$ cat config.mk
export PLATFORM = asap7
export DESIGN_NAME = cpack_compress_ctrl
export DESIGN_NICKNAME = d
export VERILOG_FILES = /design/src/rtl/cpack_pkg.sv /design/src/rtl/cpack_dict_match.sv /design/src/rtl/cpack_compress_ctrl.sv
export SDC_FILE = /design/constraint.sdc
export NUM_CORES = 2
export LEC_CHECK = 0
export BUFFER_PORTS_ARGS = -buffer_cell BUFx2_ASAP7_75t_R
export CAP_MARGIN = 10
export CORE_MARGIN = 2
export CORE_UTILIZATION = 40
export CORNER = WC
export DETAILED_ROUTE_END_ITERATION = 6
export PLACE_DENSITY = 0.67
export SLEW_MARGIN = 10
export SYNTH_ARGS = -nofsm -noshare
export SYNTH_HDL_FRONTEND = slang
export SYNTH_SLANG_ARGS = --single-unit
$ cat constraint.sdc
# times in ps, capacitances in fF
create_clock -name i_clk -period 12800 [get_ports i_clk]
set_clock_uncertainty 20 [all_clocks]
set_input_delay 3200 -clock i_clk [delete_from_list [all_inputs] [get_ports i_clk]]
set_output_delay 3200 -clock i_clk [all_outputs]
set_load 2 [all_outputs]
$ cat src/rtl/cpack_pkg.sv
// Shared types and constants for the Stage-3 compression controller:
// code encodings, code lengths, dictionary index width and FSM states.
package cpack_pkg;

    localparam int DICT_IDX_W = 4;
    localparam int CODE_LEN_W = 6;

    localparam logic [CODE_LEN_W-1:0] LEN_ZZZZ = 6'd2;
    localparam logic [CODE_LEN_W-1:0] LEN_MMMM = 6'd6;
    localparam logic [CODE_LEN_W-1:0] LEN_ZZZX = 6'd12;
    localparam logic [CODE_LEN_W-1:0] LEN_MMMX = 6'd16;
    localparam logic [CODE_LEN_W-1:0] LEN_MMXX = 6'd24;
    localparam logic [CODE_LEN_W-1:0] LEN_XXXX = 6'd34;

    typedef enum logic [2:0] {
        CODE_ZZZZ = 3'b000,
        CODE_MMMM = 3'b001,
        CODE_ZZZX = 3'b010,
        CODE_MMMX = 3'b011,
        CODE_MMXX = 3'b100,
        CODE_XXXX = 3'b101
    } code_e;

    typedef enum logic [1:0] {
        ST_IDLE  = 2'd0,
        ST_MATCH = 2'd1,
        ST_EMIT  = 2'd2
    } state_e;

    function automatic logic [CODE_LEN_W-1:0] code_len(input code_e code);
        case (code)
            CODE_ZZZZ: code_len = LEN_ZZZZ;
            CODE_MMMM: code_len = LEN_MMMM;
            CODE_ZZZX: code_len = LEN_ZZZX;
            CODE_MMMX: code_len = LEN_MMMX;
            CODE_MMXX: code_len = LEN_MMXX;
            default:   code_len = LEN_XXXX;
        endcase
    endfunction

    // Exact and all-zero words are fully described by their code, so they are not learned.
    function automatic logic code_pushes(input code_e code);
        code_pushes = !((code == CODE_ZZZZ) || (code == CODE_MMMM));
    endfunction

endpackage

$ cat src/rtl/cpack_dict_match.sv
// Parallel dictionary comparator: full / upper-24 / upper-16 hit flags,
// each with the lowest matching index.
module cpack_dict_match
    import cpack_pkg::*;
#(
    parameter int DICT_DEPTH = 16
) (
    input  logic [31:0]               i_word,
    input  logic [32*DICT_DEPTH-1:0]  i_dict,
    input  logic [DICT_DEPTH-1:0]     i_valid,
    output logic                      o_full_hit,
    output logic                      o_hi24_hit,
    output logic                      o_hi16_hit,
    output logic [DICT_IDX_W-1:0]     o_full_idx,
    output logic [DICT_IDX_W-1:0]     o_hi24_idx,
    output logic [DICT_IDX_W-1:0]     o_hi16_idx
);

    logic [DICT_DEPTH-1:0] full_vec;
    logic [DICT_DEPTH-1:0] hi24_vec;
    logic [DICT_DEPTH-1:0] hi16_vec;

    genvar gi;
    generate
        for (gi = 0; gi < DICT_DEPTH; gi++) begin : g_cmp
            assign full_vec[gi] = i_valid[gi] && (i_dict[gi*32 +: 32] == i_word);
            assign hi24_vec[gi] = i_valid[gi] && (i_dict[gi*32+8 +: 24] == i_word[31:8]);
            assign hi16_vec[gi] = i_valid[gi] && (i_dict[gi*32+16 +: 16] == i_word[31:16]);
        end
    endgenerate

    // Scanning downward leaves the lowest set index as the final result.
    function automatic logic [DICT_IDX_W-1:0] lowest_idx(input logic [DICT_DEPTH-1:0] vec);
        lowest_idx = '0;
        for (int i = DICT_DEPTH - 1; i >= 0; i--) begin
            if (vec[i]) begin
                lowest_idx = DICT_IDX_W'(i);
            end
        end
    endfunction

    assign o_full_hit = |full_vec;
    assign o_hi24_hit = |hi24_vec;
    assign o_hi16_hit = |hi16_vec;
    assign o_full_idx = lowest_idx(full_vec);
    assign o_hi24_idx = lowest_idx(hi24_vec);
    assign o_hi16_idx = lowest_idx(hi16_vec);

endmodule

$ cat src/rtl/cpack_compress_ctrl.sv
// Stage-3 compression sequencer: accepts a word, classifies it against a
// 16-entry FIFO-replacement dictionary and holds the result until the packer takes it.
module cpack_compress_ctrl
    import cpack_pkg::*;
#(
    parameter int DATA_WIDTH = 32,
    parameter int DICT_DEPTH = 16,
    parameter int TOTAL_BITS = 34,
    localparam int LEN_W     = $clog2(TOTAL_BITS + 1)
) (
    input  logic                             i_clk,
    input  logic                             i_rst,
    input  logic                             i_clear,
    input  logic                             i_valid,
    output logic                             o_ready,
    input  logic [DATA_WIDTH-1:0]            i_word,
    output logic                             o_valid,
    input  logic                             i_ready,
    output logic [2:0]                       o_code,
    output logic [DICT_IDX_W-1:0]            o_dict_idx,
    output logic [DATA_WIDTH-1:0]            o_word,
    output logic [LEN_W-1:0]                 o_code_len,
    output logic [DATA_WIDTH*DICT_DEPTH-1:0] o_dict
);

    state_e                  state_q, state_d;
    logic                    ready_q, ready_d;
    logic                    valid_q, valid_d;
    logic [DATA_WIDTH-1:0]   word_q, word_d;
    code_e                   code_q, code_d;
    logic [DICT_IDX_W-1:0]   idx_q, idx_d;
    logic [LEN_W-1:0]        len_q, len_d;
    logic [DATA_WIDTH-1:0]   dict_q [DICT_DEPTH];
    logic [DATA_WIDTH-1:0]   dict_d [DICT_DEPTH];
    logic [DICT_DEPTH-1:0]   vld_q, vld_d;
    logic [DICT_IDX_W-1:0]   wr_ptr_q, wr_ptr_d;

    logic [DATA_WIDTH*DICT_DEPTH-1:0] dict_flat;
    logic                    full_hit, hi24_hit, hi16_hit;
    logic [DICT_IDX_W-1:0]   full_idx, hi24_idx, hi16_idx;
    code_e                   class_code;
    logic [DICT_IDX_W-1:0]   class_idx;

    genvar gi;
    generate
        for (gi = 0; gi < DICT_DEPTH; gi++) begin : g_flat
            assign dict_flat[gi*DATA_WIDTH +: DATA_WIDTH] = dict_q[gi];
        end
    endgenerate

    cpack_dict_match #(
        .DICT_DEPTH (DICT_DEPTH)
    ) u_match (
        .i_word     (word_q[31:0]),
        .i_dict     (dict_flat),
        .i_valid    (vld_q),
        .o_full_hit (full_hit),
        .o_hi24_hit (hi24_hit),
        .o_hi16_hit (hi16_hit),
        .o_full_idx (full_idx),
        .o_hi24_idx (hi24_idx),
        .o_hi16_idx (hi16_idx)
    );

    // Classification priority: first matching rule wins.
    always_comb begin
        class_code = CODE_XXXX;
        class_idx  = '0;
        if (word_q == '0) begin
            class_code = CODE_ZZZZ;
        end else if (full_hit) begin
            class_code = CODE_MMMM;
            class_idx  = full_idx;
        end else if (word_q[31:8] == 24'd0) begin
            class_code = CODE_ZZZX;
        end else if (hi24_hit) begin
            class_code = CODE_MMMX;
            class_idx  = hi24_idx;
        end else if (hi16_hit) begin
            class_code = CODE_MMXX;
            class_idx  = hi16_idx;
        end
    end

    always_ff @(posedge i_clk or posedge i_rst) begin
        if (i_rst) begin
            state_q  <= ST_IDLE;
            ready_q  <= 1'b1;
            valid_q  <= 1'b0;
            word_q   <= '0;
            code_q   <= CODE_ZZZZ;
            idx_q    <= '0;
            len_q    <= '0;
            vld_q    <= '0;
            wr_ptr_q <= '0;
            for (int i = 0; i < DICT_DEPTH; i++) begin
                dict_q[i] <= '0;
            end
        end else begin
            state_q  <= state_d;
            ready_q  <= ready_d;
            valid_q  <= valid_d;
            word_q   <= word_d;
            code_q   <= code_d;
            idx_q    <= idx_d;
            len_q    <= len_d;
            vld_q    <= vld_d;
            wr_ptr_q <= wr_ptr_d;
            for (int i = 0; i < DICT_DEPTH; i++) begin
                dict_q[i] <= dict_d[i];
            end
        end
    end

    always_comb begin
        state_d = state_q;
        if (i_clear) begin
            state_d = ST_IDLE;
        end else begin
            case (state_q)
                ST_IDLE:  if (i_valid) state_d = ST_MATCH;
                ST_MATCH: state_d = ST_EMIT;
                ST_EMIT:  if (i_ready) state_d = ST_IDLE;
                default:  state_d = ST_IDLE;
            endcase
        end
    end

    // Handshake flags are registered from the next state so no input reaches them combinationally.
    always_comb begin
        ready_d  = (state_d == ST_IDLE);
        valid_d  = (state_d == ST_EMIT);
        word_d   = word_q;
        code_d   = code_q;
        idx_d    = idx_q;
        len_d    = len_q;
        vld_d    = vld_q;
        wr_ptr_d = wr_ptr_q;
        for (int i = 0; i < DICT_DEPTH; i++) begin
            dict_d[i] = dict_q[i];
        end

        if (i_clear) begin
            vld_d    = '0;
            wr_ptr_d = '0;
        end else begin
            case (state_q)
                ST_IDLE: begin
                    if (i_valid) word_d = i_word;
                end
                ST_MATCH: begin
                    code_d = class_code;
                    idx_d  = class_idx;
                    len_d  = LEN_W'(code_len(class_code));
                end
                ST_EMIT: begin
                    if (i_ready && code_pushes(code_q)) begin
                        dict_d[wr_ptr_q] = word_q;
                        vld_d[wr_ptr_q]  = 1'b1;
                        wr_ptr_d = (wr_ptr_q == DICT_IDX_W'(DICT_DEPTH - 1)) ? '0 : wr_ptr_q + 1'b1;
                    end
                end
                default: ;
            endcase
        end
    end

    assign o_ready    = ready_q;
    assign o_valid    = valid_q;
    assign o_word     = word_q;
    assign o_code     = code_q;
    assign o_dict_idx = idx_q;
    assign o_code_len = len_q;
    assign o_dict     = dict_flat;

endmodule
==> impl_metrics.toml <==
[run_status]
outcome = "finished, final reports clean"

[clocking]
clk_latency_ps = 141
cts_tree = "built"
clkSlewWorstSetupHoldPaths_ps = 24
clock-sinks = 579
postCtsHoldBufs = 0
clockBufferDepth = 3
clock-root-buffer = "BUFx8"
postCtsSetupBuffers = 0
cts_max_level = 2
cts_buffers = 35
cts_resized = 0

[synthesis]
async_flop_share = 1.00
synth_compound_area_frac = 0.233
syn_inst = 3446
syn_area_um2 = 493
synth.most_common_cell = "DFFASRHQNx1"
avgSynthCellArea_um2 = 0.143
synth_comb_area_leader = "compound AO/OA/AOI/OAI gates"
synth-xor-area-share = 0.139
synth_area_leader_cell = "DFFASRHQNx1"
synthSimpleGateAreaFrac = 0.0855
synth_commonest_cells = "DFFASRHQNx1, INVx1, OA21x2"
yosys_warnings = 1
post_synth_num_cell_types = 50
synth.top_cell.area_share = 0.445
synth_flop_cell = "DFFASRHQNx1"
synth.area.top_cells = "DFFASRHQNx1, OA21x2, XNOR2x2"
ys_seq_area_frac = 0.445
ys_ff_latch = 579
synthAdderAreaFrac = 0

[grt]
grt_overflow = 0
grt_pass1_vias = 32400
grt_max_degree = 90
track_usage = 0.133
grt_first_pass_wirelength_mm = 23.9

[detailed_routing]
dr.pass1.iters = 4
drtIter0Drc = 1036
viasPerCell = 8.19
vias = 39600
wl_m3_mm = 8.23
dr_wl_m4_mm = 3.16
remaining_drc_errors = 0
avgRoutedWirePerCell_um = 3.68
wl_m2_mm = 5.76
wl_mm = 17.8
drtAntennaViolNets = 0

[timing]
fin_crit_sh = 0.307
setup_violations = 0
period_minus_slack_ps = 3927
max_slew_margin = 0.125
worst_pin_slew_ps = 280
tns_ps = 0
slew_viol_final = 0
finalHoldViolCount = 0
max_freq_mhz = 255
rsz0062_at_grt = "no"

[setup_path]
cp.arrival_ps = 4006
critPathSlowestCell = "BUFx2"
r2r_cells = 12
required_ps = 12879
startpoint_type = "input pin"
regToRegSetupSlack_ps = 11825
crit_fanout = 89
worstReg2RegEnd = "o_dict_idx[1]$_DFFE_PP0P_"
cpPeakStageDelay_ps = 123
r2r_start = "o_word[19]$_DFFE_PP0P_"
critPathKind = "in2reg"
crit_top_cell = "BUFx2"
worst-path-buf-inv = 5
end_kind = "flop"
crit_chain = "BUFx2 > BUFx2 > NOR2x1 > AND3x1 > BUFx5 > BUFx3 > NAND2x1 > BUFx2 > OA21x2"
crit_family = "buffers and inverters"

[die]
fp-row-count = 129
design.die.area_um2 = 1530
chipHeight_um = 39.1
core_um2 = 1220
start_util = 0.404
ios = 596
die_w_um = 39.1

[run]
drv_cap = 0

[cells_and_area]
layout-drive-gt1-share = 0.413
fillerInstances = 6409
synthToLayoutAreaGrowth_pct = 16.0
fin_nets = 4521
diodes = 0

[placed_design]
gp_congestion = 0.608
port_buffers = 594
dp_hpwl_mm = 12.9

[min_path]
whs_endpoint = "o_code[0]$_DFFE_PP0P_"
whs_path_depth = 1
min_path_type = "reg2reg"
min-delay-start = "o_code[0]$_DFFE_PP0P_"

[power]
power_mw = 0.0984
max-vdd-ir-drop_v = 0.000105
leakage_nw = 6710
p_per_area_nw_per_um2 = 172
[layout by cell type, fill, tap and decap left out, types with 17 or more instances in the layout]
master	netlist	final
AOI22x1	18	18
OA21x2	556	556
BUFx16f	0	30
INVx2	3	17
NAND2x1	147	147
TIEHIx1	1	579
AO22x1	30	30
BUFx5	0	17
NOR2x1	24	24
XNOR2x2	263	263
AO21x1	438	438
OR4x1	47	47
AND2x2	34	34
OR2x2	37	37
OAI21x1	27	27
AND3x1	32	32
OR3x1	22	22
DFFASRHQNx1	579	579
INVx1	574	559
AND4x1	60	60
BUFx2	237	671
AND5x1	21	21
XOR2x2	163	163
[logic make-up (layout without fill, tap and decap cells)]
family                    Yosys count  after routing
xor gates and xnor gates          428            428
AOI/OAI and AO/OA                1138           1138
DFF                               579            579
buffers and inverters             855           1338
and+or+nand+nor                   444            444
other                               2            580
[stage by stage]
stage	util	area (µm²)	instances	worst slack, ps	hold WS (ps)
after floorplan	-	518	4024	6078	59.0
after global placement	0.458	558	4768	8787	62.6
after detailed placement	0.458	558	4768	8783	63.7
after CTS	0.469	572	4828	8926	63.4
after global routing	0.469	572	4830	8880	64.9
final	0.469	572	4830	8873	63.6
[layer usage]
metal	GRT usage	vias up	part of all wire
M1	-	12700	-
M2	0.302	22400	0.32
M3	0.262	3963	0.46
M4	0.0630	519	0.18
M5	0.0280	10	0.035
M6	0.000200	4	0.00017
M7	0.000109	-	0.00034
[registers in the layout, summed over array words and instances (netlist names)]
signal / cells
o_code: 3
o_dict_idx: 4
vld_q: 16
wr_ptr_q: 4
o_word: 32
o_code_len: 5
state_q: 2
o_dict: 512
o_ready: 1
[layout make-up]
cell class | instances | area, µm² | share of cell area
Clock inverter | 12 | 1.55 | 0.00270
Timing Repair Buffer | 700 | 52.2 | 0.0913
Sequential cell | 579 | 219 | 0.384
Clock buffer | 48 | 12.4 | 0.0216
Tie cell | 580 | 25.4 | 0.0444
Inverter | 578 | 25.6 | 0.0448
Multi-Input combinational cell | 2010 | 226 | 0.395
Tap cell | 323 | 9.42 | 0.0165
[worst max path at each step]
stage,start,to,cells past startpoint
floorplan,i_rst,o_ready$_DFF_PP1_,1
global placement,i_clear,o_dict[79]$_DFFE_PP0P_,9
detailed placement,i_clear,o_dict[79]$_DFFE_PP0P_,9
CTS,i_clear,o_dict[79]$_DFFE_PP0P_,9
global route,i_clear,o_dict[8]$_DFFE_PP0P_,9
finish,i_clear,o_dict[12]$_DFFE_PP0P_,9
[power by group]
part / total, mW / switching (mW) / internal, mW
logic: 0.0364 / 0.0169 / 0.0141
clock network: 0.0321 / 0.0156 / 0.0162
registers: 0.0299 / 0.00126 / 0.0276
total: 0.0984 / 0.0338 / 0.0579
(Power assumes the default switching activity.)
